$ cat src/rtl/rld_pkg.sv
// Shared definitions for the run-length decoder: FSM states, pair field
// offsets inside a compressed word, and the byte-lane merge helper.
package rld_pkg;

   typedef enum logic [2:0] {
      ST_IDLE    = 3'd0,
      ST_RD_REQ  = 3'd1,
      ST_RD_WAIT = 3'd2,
      ST_EXPAND  = 3'd3,
      ST_WRITE   = 3'd4,
      ST_FLUSH   = 3'd5,
      ST_FINISH  = 3'd6
   } rld_state_t;

   localparam int unsigned COUNT_LSB   = 0;
   localparam int unsigned BYTE_LSB    = 8;
   localparam int unsigned PAIR_STRIDE = 16;
   localparam logic [31:0] BYTES_PER_WORD = 32'd4;

   // Replace one byte lane of a little-endian word.
   function automatic logic [31:0] pack_merge(input logic [31:0] word,
                                              input logic [1:0]  lane,
                                              input logic [7:0]  data);
      logic [31:0] w_res;
      w_res = word;
      w_res[{lane, 3'b000} +: 8] = data;
      return w_res;
   endfunction

endpackage

$ cat src/rtl/rld_byte_packer.sv
// Accumulates decoded bytes little-endian into a 32-bit word; lanes not yet
// written read as zero, so a partial word is already zero-padded.
module rld_byte_packer
   import rld_pkg::*;
(
   input  logic        clk,
   input  logic        reset,
   input  logic        clear,
   input  logic        byte_valid,
   input  logic [7:0]  byte_in,
   output logic [31:0] word,
   output logic        full,
   output logic [1:0]  byte_cnt
);

   logic [31:0] r_word;
   logic [1:0]  r_cnt;
   logic        r_full;

   // Lane accumulation; the count wraps to 0 as the fourth byte lands.
   always_ff @(posedge clk or posedge reset) begin
      if (reset) begin
         r_word <= 32'd0;
         r_cnt  <= 2'd0;
         r_full <= 1'b0;
      end else if (clear) begin
         r_word <= 32'd0;
         r_cnt  <= 2'd0;
         r_full <= 1'b0;
      end else if (byte_valid) begin
         r_word <= pack_merge(r_word, r_cnt, byte_in);
         r_cnt  <= r_cnt + 2'd1;
         r_full <= (r_cnt == 2'd3);
      end else begin
         r_word <= r_word;
         r_cnt  <= r_cnt;
         r_full <= r_full;
      end
   end

   assign word     = r_word;
   assign full     = r_full;
   assign byte_cnt = r_cnt;

endmodule

$ cat src/rtl/rld_decoder.sv
// Run-length decoder: reads (byte, count) pairs over SRAM port A, expands the
// runs and writes packed plaintext back. Optional macro: RLD_BOUND_CHECK_EN.
module rld_decoder
   import rld_pkg::*;
#(
   parameter int ADDR_W = 16,
   parameter int RUN_W  = 8
) (
   input  logic              clk,
   input  logic              reset,
   input  logic              start,
   input  logic [31:0]       rle_addr,
   input  logic [31:0]       rle_size,
   input  logic [31:0]       out_addr,
   output logic [31:0]       out_size,
   output logic              done,
   output logic              port_A_clk,
   output logic [ADDR_W-1:0] port_A_addr,
   output logic [31:0]       port_A_data_in,
   input  logic [31:0]       port_A_data_out,
   output logic              port_A_we
`ifdef RLD_BOUND_CHECK_EN
   ,
   input  logic [31:0]       out_limit,
   output logic              overflow
`endif
);

   localparam logic [RUN_W-1:0] RUN_ONE  = RUN_W'(1);
   localparam logic [RUN_W-1:0] RUN_ZERO = RUN_W'(0);

   rld_state_t         r_state;
   logic [31:0]        r_rd_ptr;
   logic [31:0]        r_wr_ptr;
   logic [31:0]        r_pairs_left;
   logic [31-BYTE_LSB:0] r_word_hi;
   logic               r_pair_sel;
   logic [RUN_W-1:0]   r_remain;
   logic               r_word_done;
   logic               r_all_done;
   logic               r_done;
   logic [31:0]        r_out_size;
   logic               r_we;
   logic [ADDR_W-1:0]  r_addr;
   logic [31:0]        r_din;

   logic [31:0]        w_pack_word;
   logic               w_pack_full;
   logic [1:0]         w_pack_cnt;
   logic [7:0]         w_cur_byte;
   logic               w_bound_hit;
   logic               w_emit;
   logic               w_fill;
   logic               w_pair_end;
   logic               w_last_pair;
   logic [31:0]        w_next_word;
   logic [1:0]         w_next_cnt;
   logic               w_clear;
   rld_state_t         w_exp_next;
   logic               w_exp_we;

`ifdef RLD_BOUND_CHECK_EN
   logic r_overflow;
   assign w_bound_hit = (r_state == ST_EXPAND) && (r_remain != RUN_ZERO) &&
                        (r_out_size >= out_limit);
   assign overflow    = r_overflow;
`else
   assign w_bound_hit = 1'b0;
`endif

   // Datapath decode for the pair currently being expanded.
   always_comb begin
      if (r_pair_sel) begin
         w_cur_byte = r_word_hi[BYTE_LSB + PAIR_STRIDE - BYTE_LSB +: 8];
      end else begin
         w_cur_byte = r_word_hi[0 +: 8];
      end
      w_emit      = (r_state == ST_EXPAND) && (r_remain != RUN_ZERO) && !w_bound_hit;
      w_fill      = w_emit && (w_pack_cnt == 2'd3);
      w_pair_end  = (r_state == ST_EXPAND) && (r_remain <= RUN_ONE) && !w_bound_hit;
      w_last_pair = (r_pairs_left == 32'd1);
      w_clear     = ((r_state == ST_IDLE) && start) || (r_state == ST_WRITE);
      if (w_emit) begin
         w_next_word = pack_merge(w_pack_word, w_pack_cnt, w_cur_byte);
         w_next_cnt  = w_pack_cnt + 2'd1;
      end else begin
         w_next_word = w_pack_word;
         w_next_cnt  = w_pack_cnt;
      end
   end

   // Successor of EXPAND; a fill takes priority so the pair position survives the write.
   always_comb begin
      w_exp_next = ST_EXPAND;
      if (w_bound_hit) begin
         w_exp_next = ST_FLUSH;
      end else if (w_fill) begin
         w_exp_next = ST_WRITE;
      end else if (w_pair_end) begin
         if (w_last_pair) begin
            w_exp_next = ST_FLUSH;
         end else if (r_pair_sel) begin
            w_exp_next = ST_RD_REQ;
         end else begin
            w_exp_next = ST_EXPAND;
         end
      end else begin
         w_exp_next = ST_EXPAND;
      end
      w_exp_we = (w_exp_next == ST_WRITE) ||
                 ((w_exp_next == ST_FLUSH) && (w_next_cnt != 2'd0));
   end

   rld_byte_packer u_packer (
      .clk        (clk),
      .reset      (reset),
      .clear      (w_clear),
      .byte_valid (w_emit),
      .byte_in    (w_cur_byte),
      .word       (w_pack_word),
      .full       (w_pack_full),
      .byte_cnt   (w_pack_cnt)
   );

   // Main FSM; port A outputs are registered on entry to the state that uses them.
   always_ff @(posedge clk or posedge reset) begin
      if (reset) begin
         r_state      <= ST_IDLE;
         r_rd_ptr     <= 32'd0;
         r_wr_ptr     <= 32'd0;
         r_pairs_left <= 32'd0;
         r_word_hi    <= '0;
         r_pair_sel   <= 1'b0;
         r_remain     <= RUN_ZERO;
         r_word_done  <= 1'b0;
         r_all_done   <= 1'b0;
         r_done       <= 1'b0;
         r_out_size   <= 32'd0;
         r_we         <= 1'b0;
         r_addr       <= '0;
         r_din        <= 32'd0;
`ifdef RLD_BOUND_CHECK_EN
         r_overflow   <= 1'b0;
`endif
      end else begin
         case (r_state)
            ST_IDLE: begin
               r_we <= 1'b0;
               if (start) begin
                  r_done       <= 1'b0;
                  r_out_size   <= 32'd0;
                  r_rd_ptr     <= rle_addr;
                  r_wr_ptr     <= out_addr;
                  r_pairs_left <= rle_size >> 1;
                  r_word_done  <= 1'b0;
                  r_all_done   <= 1'b0;
                  r_addr       <= rle_addr[ADDR_W-1:0];
`ifdef RLD_BOUND_CHECK_EN
                  r_overflow   <= 1'b0;
`endif
                  if ((rle_size >> 1) == 32'd0) begin
                     r_state <= ST_FINISH;
                  end else begin
                     r_state <= ST_RD_REQ;
                  end
               end
            end
            ST_RD_REQ: begin
               r_we    <= 1'b0;
               r_addr  <= r_rd_ptr[ADDR_W-1:0];
               r_state <= ST_RD_WAIT;
            end
            ST_RD_WAIT: begin
               r_word_hi   <= port_A_data_out[31:BYTE_LSB];
               r_remain    <= port_A_data_out[COUNT_LSB +: RUN_W];
               r_pair_sel  <= 1'b0;
               r_word_done <= 1'b0;
               r_rd_ptr    <= r_rd_ptr + BYTES_PER_WORD;
               r_state     <= ST_EXPAND;
            end
            ST_EXPAND: begin
               r_state <= w_exp_next;
               r_we    <= w_exp_we;
               r_din   <= w_next_word;
               r_addr  <= w_exp_we ? r_wr_ptr[ADDR_W-1:0] : r_rd_ptr[ADDR_W-1:0];
               if (w_emit) begin
                  r_out_size <= r_out_size + 32'd1;
                  r_remain   <= r_remain - RUN_ONE;
               end
`ifdef RLD_BOUND_CHECK_EN
               if (w_bound_hit) begin
                  r_overflow <= 1'b1;
               end
`endif
               if (w_pair_end) begin
                  r_pairs_left <= r_pairs_left - 32'd1;
                  if (w_last_pair) begin
                     r_all_done <= 1'b1;
                  end else if (r_pair_sel) begin
                     r_word_done <= 1'b1;
                  end else begin
                     r_pair_sel <= 1'b1;
                     r_remain   <= r_word_hi[COUNT_LSB + PAIR_STRIDE - BYTE_LSB +: RUN_W];
                  end
               end
            end
            ST_WRITE: begin
               r_we   <= 1'b0;
               r_addr <= r_rd_ptr[ADDR_W-1:0];
               if (w_pack_full) begin
                  r_wr_ptr <= r_wr_ptr + BYTES_PER_WORD;
               end
               if (r_all_done) begin
                  r_state <= ST_FLUSH;
               end else if (r_word_done) begin
                  r_state <= ST_RD_REQ;
               end else begin
                  r_state <= ST_EXPAND;
               end
            end
            ST_FLUSH: begin
               if (r_we) begin
                  r_wr_ptr <= r_wr_ptr + BYTES_PER_WORD;
               end
               r_we    <= 1'b0;
               r_addr  <= r_rd_ptr[ADDR_W-1:0];
               r_state <= ST_FINISH;
            end
            ST_FINISH: begin
               r_done  <= 1'b1;
               r_we    <= 1'b0;
               r_state <= ST_IDLE;
            end
            default: begin
               r_we    <= 1'b0;
               r_state <= ST_IDLE;
            end
         endcase
      end
   end

   assign port_A_clk     = clk;
   assign port_A_addr    = r_addr;
   assign port_A_data_in = r_din;
   assign port_A_we      = r_we;
   assign out_size       = r_out_size;
   assign done           = r_done;

endmodule

$ cat config.mk
export PLATFORM = asap7
export DESIGN_NAME = rld_decoder
export DESIGN_NICKNAME = d
export VERILOG_FILES = /design/src/rtl/rld_pkg.sv /design/src/rtl/rld_byte_packer.sv /design/src/rtl/rld_decoder.sv
export SDC_FILE = /design/constraint.sdc
export NUM_CORES = 1
export LEC_CHECK = 0
export ABC_AREA = 1
export CAP_MARGIN = 20
export CORE_ASPECT_RATIO = 0.8
export CORE_UTILIZATION = 64
export CORNER = TC
export DETAILED_ROUTE_END_ITERATION = 7
export DONT_BUFFER_PORTS = 1
export PLACE_DENSITY = 0.82
export SKIP_CTS_REPAIR_TIMING = 1
export SLEW_MARGIN = 20
export SYNTH_ARGS = -nofsm -noshare
export SYNTH_HDL_FRONTEND = slang
export SYNTH_SLANG_ARGS = --single-unit
$ cat constraint.sdc
# times in ps, capacitances in fF
create_clock -name clk -period 690 [get_ports clk]
set_input_delay 34.5 -clock clk [delete_from_list [all_inputs] [get_ports clk]]
set_output_delay 34.5 -clock clk [all_outputs]
set_load 0.5 [all_outputs]
==> results of run 1 <==
## kinds of logic (layout without fill, tap and decap cells)
family                 count (synthesis)  after routing  share of synthesized area, %
AND/OR/NAND/NOR                      575            575                          26.9
flip-flops                           219            219                          42.1
other                                  1            219                        0.0222
buffers and inverters                259            610                          6.88
AO/OA/AOI/OAI                        427            427                          23.3
XOR/XNOR                               9              9                         0.732
## metrics by stage
stage | power [mW] | std cells
6_report | 2.24 | 2173
4_1_cts | 1.99 | 1804
2_1_floorplan | 1.61 | 1708
3_3_place_gp | 1.68 | 1763
5_1_grt | 2.31 | 2173
3_5_place_dp | 1.70 | 1764
## per-layer routing
metal / GRT usage (%) / vias to the layer above / part of all wire (%)
M7: 0 / - / 0
M5: 3.13 / 4 / 3.7
M3: 23.0 / 1581 / 48
M4: 5.19 / 188 / 17
M1: - / 5743 / -
M6: 0 / 0 / 0
M2: 32.7 / 8554 / 31
## worst max-delay path, cell delays in order, from the launching register on
cell and delay, ps:
DFFASRHQNx1 125, NAND2x1 36, NOR2x1 20, AND2x2 57, NOR2x1 25, BUFx3 46, INVx1 116, OA21x2 46
BUFx2 20, OAI21x1 10, BUFx2 25, OAI21x1 7, BUFx2 25
## path summary, 6_finish.rpt
check	start	cells after the start	endpoint
worst min-delay path	port_A_data_out[23]	3	r_word_hi[15]
max in group asynchronous	reset	7	out_size[24]
worst min register to register	out_size[2]	1	out_size[2]
worst max-delay path	r_state[0]	12	r_pairs_left[14]
min in group asynchronous	reset	6	r_pairs_left[3]
worst max register to register	r_state[0]	12	r_pairs_left[14]
## report_power, final
part           leakage [nW]  switching, mW  internal, mW  total [mW]
clock network          7.97          0.135         0.162       0.296
logic                   120          0.698         0.544        1.24
registers              36.5          0.143         0.558       0.701
total                   164          0.975          1.26        2.24
## layout make-up
type	count	area, um2	share of cell area, %
tie	219	9.58	3.98
clock buffer	39	5.95	2.47
timing repair buffer	379	29.8	12.4
multi-input combinational	1011	101	41.7
inverter	191	8.50	3.53
tap	114	3.32	1.38
sequential	219	83.0	34.5
clock inverter	1	0.0729	0.0303
## state kept, by name, summed over array words and instances (netlist names), 2 cells and up
register,flops
out_size,32
port_A_data_in,32
r_pairs_left,32
u_packer.word,32
r_word_hi,24
port_A_addr,16
r_rd_ptr,16
r_wr_ptr,16
r_remain,8
r_state,3
u_packer.byte_cnt,2
## synth_stat cells
cell type / count / area (um2)
AOI21x1: 116 / 13.5
OR2x2: 2 / 0.175
XNOR2x2: 2 / 0.321
NAND3x1: 15 / 2.41
AOI221x1: 1 / 0.204
DFFASRHQNx1: 219 / 83.0
OA22x2: 2 / 0.292
AND3x1: 43 / 3.76
INVx4: 1 / 0.0875
AND4x1: 16 / 1.63
AO21x1: 125 / 10.9
OA211x2: 18 / 2.10
NOR3x2: 1 / 0.292
NOR2x2: 1 / 0.146
NOR2x1: 221 / 19.3
TIEHIx1: 1 / 0.0437
INVx2: 3 / 0.175
OR4x1: 12 / 1.22
NOR3x1: 14 / 2.25
OAI22x1: 7 / 1.02
AND2x2: 51 / 4.46
NAND2x1: 184 / 16.1
AO22x1: 5 / 0.656
BUFx4f: 1 / 0.117
BUFx6f: 1 / 0.146
INVx1: 187 / 8.18
AO221x1: 1 / 0.146
OAI21x1: 69 / 8.05
BUFx2: 63 / 4.59
AOI22x1: 12 / 1.75
XOR2x2: 7 / 1.12
OR3x1: 15 / 1.31
AO32x1: 5 / 0.583
OA21x2: 66 / 6.74
BUFx3: 3 / 0.262
==> impl_metrics.env, run 1 <==
export IMPL_wl_m3_um=2320
export IMPL_drv_slew=0
export IMPL_synthesis_area_um2=197
export IMPL_setup_violations=0
export IMPL_period_share_pct=86.1
export IMPL_critPathLaunchType="flop"
export IMPL_initial_utilization_pct=65.5
export IMPL_cts_buffer_depth=3
export IMPL_drcViolationCount=0
export IMPL_finalSetupTns_ps=0
export IMPL_max_slew_margin_pct=21.1
export IMPL_required_ps=770
export IMPL_grt_overflow_total=0
export IMPL_synth_cells=1490
export IMPL_portBuffers=0
export IMPL_antennaDiodeCount=0
export IMPL_hold_class="input port to flop"
export IMPL_final_common_cell="BUFx2"
export IMPL_avgSynthCellArea_um2=0.132
export IMPL_cts_buffers=26
export IMPL_final_util_pct=80.0
export IMPL_rsz0062_at_grt="false"
export IMPL_num_io_pins=214
export IMPL_ff2ff_setup_slack_ps=96
export IMPL_dpl_hpwl_um=2970
export IMPL_yosysSeqAreaShare_pct=42.1
export IMPL_worst_pin_slew_ps=253
export IMPL_critical_path_arrival_ps=674
export IMPL_cap_viol_max_count=0
export IMPL_fillers=1333
export IMPL_grtUsageTotal_pct=12.8
export IMPL_ir_worst_vdd_v=0.00384
export IMPL_num_rows=57
export IMPL_ys_warn_count=1
export IMPL_ant_nets=0
export IMPL_synth_seq_cells=219
export IMPL_wl_m2_um=1520
export IMPL_critPathMaxFanout=25
export IMPL_htree_levels=1
export IMPL_grt_pass1_wl_um=6420
export IMPL_worst_setup_path_end_kind="flop"
export IMPL_root_buffer="BUFx4"
export IMPL_final_cell_mix="371 x BUFx2, 221 x NOR2x1, 219 x DFFASRHQNx1, 219 x TIEHIx1, 185 x INVx1"
export IMPL_place_ws_ps=131
export IMPL_fin_ws_ps=95.8
export IMPL_viasPerCell=7.40
export IMPL_fp_dieArea_um2=383
export IMPL_finalHoldViolCount=21
export IMPL_final_nets=2178
export IMPL_violations="hold timing"
export IMPL_status="complete, but fails checks"
export IMPL_drtIter0Drc=354
export IMPL_pwr_density_cell_nw_per_um2=9300
export IMPL_wire_per_inst_um=2.23
export IMPL_drive_above_1_share_pct=27.9
export IMPL_fin_area_um2=241
export IMPL_die_h_um=17.7
export IMPL_leakagePower_nw=164
export IMPL_place_congestion=0.559
export IMPL_finalCriticalPeriod_ps=594
export IMPL_clk_pin_slew_ps=17
export IMPL_max_freq_mhz=1680
export IMPL_grt_start_max_net_pins=131
export IMPL_worstSkewPairLatency_ps=102
export IMPL_cts_tree="done"
export IMPL_route_m4_wl_um=811
export IMPL_postPlaceCellArea_um2=206
export IMPL_core_um2=301
export IMPL_grt_pass1_vias=12200
export IMPL_dr_total_vias=16100
export IMPL_area_growth_pct=22.1
export IMPL_wirelength_um=4840
export IMPL_drt_pass1_iterations=4
export IMPL_die_width_um=21.6
export IMPL_clock_sinks=219
export IMPL_skew_ps=8.55
export IMPL_crit_type="flop to flop"
export IMPL_ys_types=35
export IMPL_whs_ps=-29.2
No activity file was read; power rests on OpenSTA's default activity.
==> run 2, diff against run 1 <==
==> constraint.sdc (replaced) <==
# times in ps, capacitances in fF
create_clock -name clk -period 690 [get_ports clk]
set_input_delay 103.5 -clock clk [delete_from_list [all_inputs] [get_ports clk]]
set_output_delay 103.5 -clock clk [all_outputs]
set_load 0.5 [all_outputs]
==> impl_metrics.env, run 2 (same netlist as run 1, synthesis figures left out) <==
export IMPL_clk_pin_slew_ps=16
export IMPL_grt_overflow_total=0
export IMPL_critical_path_arrival_ps=710
export IMPL_core_um2=301
export IMPL_grtUsageTotal_pct=12.8
export IMPL_final_cell_mix="221 x NOR2x1, 219 x DFFASRHQNx1, 219 x TIEHIx1"
export IMPL_setup_violations=0
export IMPL_cpPeakStageDelay_ps=122
export IMPL_num_rows=57
export IMPL_whs_ps=4.88
export IMPL_grtUsagem4_pct=4.96
export IMPL_num_io_pins=214
export IMPL_status="completed"
export IMPL_seq_power_share_pct=34.6
export IMPL_dpl_hpwl_um=2950
export IMPL_crit_top_cell="AOI21x1"
export IMPL_cts_buffers=27
export IMPL_place_congestion=0.555
export IMPL_drtIter0Drc=246
export IMPL_area_growth_pct=8.36
export IMPL_ant_nets=0
export IMPL_path_cells="NOR3x2, INVx4, AOI21x1, NAND2x1, AOI21x1, BUFx6f, AOI21x1, NAND2x1, AOI21x1"
export IMPL_place_ws_ps=65.9
export IMPL_grt_pass1_vias=12200
export IMPL_worstSkewPairLatency_ps=100
export IMPL_cp_top_family="simple AND/OR/NAND/NOR gates"
export IMPL_grt_busiest_layer="M2"
export IMPL_skew_ps=6.92
export IMPL_finalSetupTns_ps=0
export IMPL_grt_pass1_wl_um=6420
export IMPL_drive_above_1_share_pct=13.1
export IMPL_critPathMaxFanout=28
export IMPL_period_share_pct=91.4
export IMPL_final_nets=1822
export IMPL_ir_worst_vdd_v=0.00354
export IMPL_max_freq_mhz=1590
export IMPL_grt_use_m2_pct=32.3
export IMPL_hold_class="input port to asynchronous set/reset pin"
export IMPL_pwr_density_cell_nw_per_um2=9410
export IMPL_max_slew_margin_pct=24.3
export IMPL_p_comb_share_pct=49.8
export IMPL_grt_use_m3_pct=23.4
export IMPL_internal_power_mw=1.12
export IMPL_htree_levels=1
export IMPL_finalHoldViolCount=0
export IMPL_drcViolationCount=0
export IMPL_root_buffer="BUFx4"
export IMPL_crit_type="flop to flop"
export IMPL_drt_pass1_iterations=4
export IMPL_cap_viol_max_count=0
export IMPL_antennaDiodeCount=0
export IMPL_cp_buffers_inverters=2
export IMPL_dr_total_vias=13800
export IMPL_p_sw_share_pct=44.3
export IMPL_slowest_stage="DFFASRHQNx1"
export IMPL_cts_buffer_depth=3
export IMPL_clockPowerShare_pct=15.5
export IMPL_final_util_pct=71.0
export IMPL_final_common_cell="NOR2x1"
export IMPL_worst_pin_slew_ps=242
export IMPL_p_sw_mw=0.890
export IMPL_ff2ff_setup_slack_ps=59
export IMPL_die_width_um=21.6
export IMPL_die_h_um=17.7
export IMPL_wire_per_inst_um=2.24
export IMPL_portBuffers=0
export IMPL_rsz0062_at_grt="false"
export IMPL_critPathLaunchType="flop"
export IMPL_required_ps=770
export IMPL_initial_utilization_pct=65.5
export IMPL_leakagePower_nw=135
export IMPL_cts_tree="done"
export IMPL_fin_ws_ps=59.3
export IMPL_viasPerCell=7.56
export IMPL_finalCriticalPeriod_ps=631
export IMPL_fp_dieArea_um2=383
export IMPL_grt_start_max_net_pins=113
export IMPL_worst_setup_path_end_kind="flop"
export IMPL_wirelength_um=4090
export IMPL_clock_sinks=219
export IMPL_drv_slew=0
-- run 2: final cells by class --
class | count | area [um2]
tap | 114 | 3.32
inverter | 191 | 8.53
fill | 1608 | 87.2
tie | 219 | 9.58
clock buffer | 44 | 6.62
sequential | 219 | 83.0
clock inverter | 1 | 0.102
timing repair buffer | 22 | 1.92
multi-input combinational | 1011 | 101
-- run 2: worst paths after layout --
check	startpoint	endpoint	cells past startpoint
setup / recovery	r_state[0]	port_A_addr[12]	9
hold / removal	reset	port_A_data_in[28]	1
setup reg to reg	r_state[0]	port_A_addr[12]	9
hold reg to reg	out_size[2]	out_size[2]	1
max in group asynchronous	reset	r_wr_ptr[10]	2
min in group clk	port_A_data_out[26]	r_word_hi[18]	1
-- run 2: metal layers --
metal  vias up  routed length [um]
M1        5035                   -
M2        7482                1430
M3        1082                1840
M4         170                 645
M5           0                 166
M6           0                   0
M7           -                   0
-- run 2: worst reg2reg max path: stages (launching register included) --
cell         delay (ps)
DFFASRHQNx1         122
NOR3x2              108
INVx4                34
AOI21x1              46
NAND2x1             118
AOI21x1              87
BUFx6f               48
AOI21x1              20
NAND2x1              15
AOI21x1              13
-- run 2: power groups by stage --
stage	combinational [mW]	clock (mW)	sequential, mW
3_5_place_dp	0.995	0	0.701
3_3_place_gp	0.981	0	0.699
5_1_grt	1.05	0.327	0.705
6_report	1.00	0.312	0.696
4_1_cts	0.998	0.314	0.695
2_1_floorplan	0.933	0.00182	0.672
-- run 2: stage by stage --
stage / area, um2 / instances / total power [mW]
after floorplan: 207 / 1708 / 1.61
after global placement: 206 / 1763 / 1.68
after detailed placement: 206 / 1764 / 1.70
after global routing: 214 / 1821 / 2.09
after CTS: 213 / 1809 / 2.01
final: 214 / 1821 / 2.01
==> run 3, diff against run 2 <==
--- a/config.mk
+++ b/config.mk
@@ -12,8 +12,10 @@
 export CORNER = TC
 export DETAILED_ROUTE_END_ITERATION = 7
 export DONT_BUFFER_PORTS = 1
+export MAX_ROUTING_LAYER = M5
 export PLACE_DENSITY = 0.82
 export SKIP_CTS_REPAIR_TIMING = 1
+export SKIP_LAST_GASP = 1
 export SLEW_MARGIN = 20
 export SYNTH_ARGS = -nofsm -noshare
 export SYNTH_HDL_FRONTEND = slang
==> impl_metrics.env, run 3 (same netlist as run 1, synthesis figures left out) <==
export IMPL_status="completed"
export IMPL_wire_per_inst_um=2.24
export IMPL_path_cells="NOR3x2, INVx4, AOI21x1, NAND2x1, AOI21x1, BUFx6f, AOI21x1, NAND2x1, AOI21x1"
export IMPL_wl_m2_um=1460
export IMPL_drcViolationCount=0
export IMPL_grt_pass1_wl_um=6320
export IMPL_fin_total_pwr_mw=2.03
export IMPL_core_um2=301
export IMPL_grtUsageTotal_pct=16.4
export IMPL_worst_pin_slew_ps=234
export IMPL_max_slew_margin_pct=26.7
export IMPL_final_cell_mix="221 x NOR2x1, 219 x DFFASRHQNx1, 219 x TIEHIx1"
export IMPL_hold_class="input port to flop"
export IMPL_final_util_pct=71.1
export IMPL_die_h_um=17.7
export IMPL_dr_total_vias=13600
export IMPL_drtIter0Drc=362
export IMPL_wirelength_um=4050
export IMPL_drv_slew=0
export IMPL_finalHoldViolCount=0
export IMPL_clock_sinks=219
export IMPL_clk_pin_slew_ps=16
export IMPL_cp_top_family="simple AND/OR/NAND/NOR gates"
export IMPL_worstSkewPairLatency_ps=100
export IMPL_crit_type="flop to flop"
export IMPL_route_m4_wl_um=598
export IMPL_cpPeakStageDelay_ps=121
export IMPL_fin_cells=1813
export IMPL_cp_buffers_inverters=2
export IMPL_htree_levels=1
export IMPL_leakagePower_nw=136
export IMPL_drt_pass1_iterations=4
export IMPL_finalCriticalPeriod_ps=628
export IMPL_grt_start_max_net_pins=113
export IMPL_antennaDiodeCount=0
export IMPL_place_inst=1763
export IMPL_critPathMaxFanout=28
export IMPL_pwr_density_cell_nw_per_um2=9500
export IMPL_fin_area_um2=214
export IMPL_cts_tree="done"
export IMPL_dpl_hpwl_um=2940
export IMPL_final_common_cell="NOR2x1"
export IMPL_slowest_stage="DFFASRHQNx1"
export IMPL_crit_top_cell="AOI21x1"
export IMPL_cts_buffer_depth=3
export IMPL_final_nets=1812
export IMPL_area_growth_pct=8.50
export IMPL_critical_path_arrival_ps=707
export IMPL_viasPerCell=7.51
export IMPL_setup_violations=0
export IMPL_root_buffer="BUFx4"
export IMPL_num_io_pins=214
export IMPL_period_share_pct=91.1
export IMPL_worst_setup_path_end_kind="flop"
export IMPL_wl_m3_um=1840
export IMPL_cts_buffers=26
export IMPL_ir_worst_vdd_v=0.00465
export IMPL_ant_nets=0
export IMPL_max_freq_mhz=1590
export IMPL_skew_ps=8.02
export IMPL_fillers=1608
export IMPL_die_width_um=21.6
export IMPL_portBuffers=0
export IMPL_postPlaceCellArea_um2=206
export IMPL_place_congestion=0.603
export IMPL_critPathLaunchType="flop"
export IMPL_finalSetupTns_ps=0
export IMPL_cap_viol_max_count=0
export IMPL_fp_dieArea_um2=383
export IMPL_initial_utilization_pct=65.5
export IMPL_num_rows=57
export IMPL_rsz0062_at_grt="false"
export IMPL_grt_overflow_total=0
export IMPL_drive_above_1_share_pct=12.7
export IMPL_grt_pass1_vias=12100
export IMPL_required_ps=768
run 3: changes by cell type in the layout (fill, tap and decap cells not counted), sizes merged:
cell,change
BUF,-7
INV,-1
run 3: final timing paths:
| path | cells after the start | endpoint | startpoint | slack, ps |
|---|---|---|---|---|
| worst min register to register | 1 | out_size[2] | out_size[2] | 59 |
| max in group asynchronous | 2 | port_A_addr[13] | reset | 501 |
| worst max register to register | 9 | port_A_addr[9] | r_state[0] | 62 |
| min in group asynchronous | 1 | port_A_data_in[28] | reset | 8 |
| worst max-delay path | 9 | port_A_addr[9] | r_state[0] | 62 |
| worst min-delay path | 1 | r_word_hi[19] | port_A_data_out[27] | 7 |
run 3: through the flow:
step	setup slack [ps]	hold slack (ps)
CTS	65.5	3.68
global placement	60.4	58.0
floorplan	227	56.0
detailed placement	62.0	59.1
finish	61.5	7.24
global route	36.3	0.00276
run 3: layout make-up:
type                    instances  area, um2  area share (%)
multi-input cells            1011        101            47.0
flip-flops and latches        219       83.0            38.8
tie cells                     219       9.58            4.48
inverters                     191       8.53            3.99
clock buffers                  46       7.13            3.33
well taps                     114       3.32            1.55
repair buffers                 13       1.81           0.845
run 3: where the power goes:
group          internal [mW]  switching [mW]  total, mW
clock                  0.194           0.132      0.326
sequential             0.558           0.137      0.696
combinational          0.388           0.623       1.01
total                   1.14           0.892       2.03
run 3: routing by layer:
metal,share of wire (%),up-vias,track usage (%)
M1,-,5017,-
M2,36,7467,31.8
M3,45,964,23.0
M4,15,160,4.94
M5,3.8,0,2.79
M6,0,0,-
M7,0,-,-
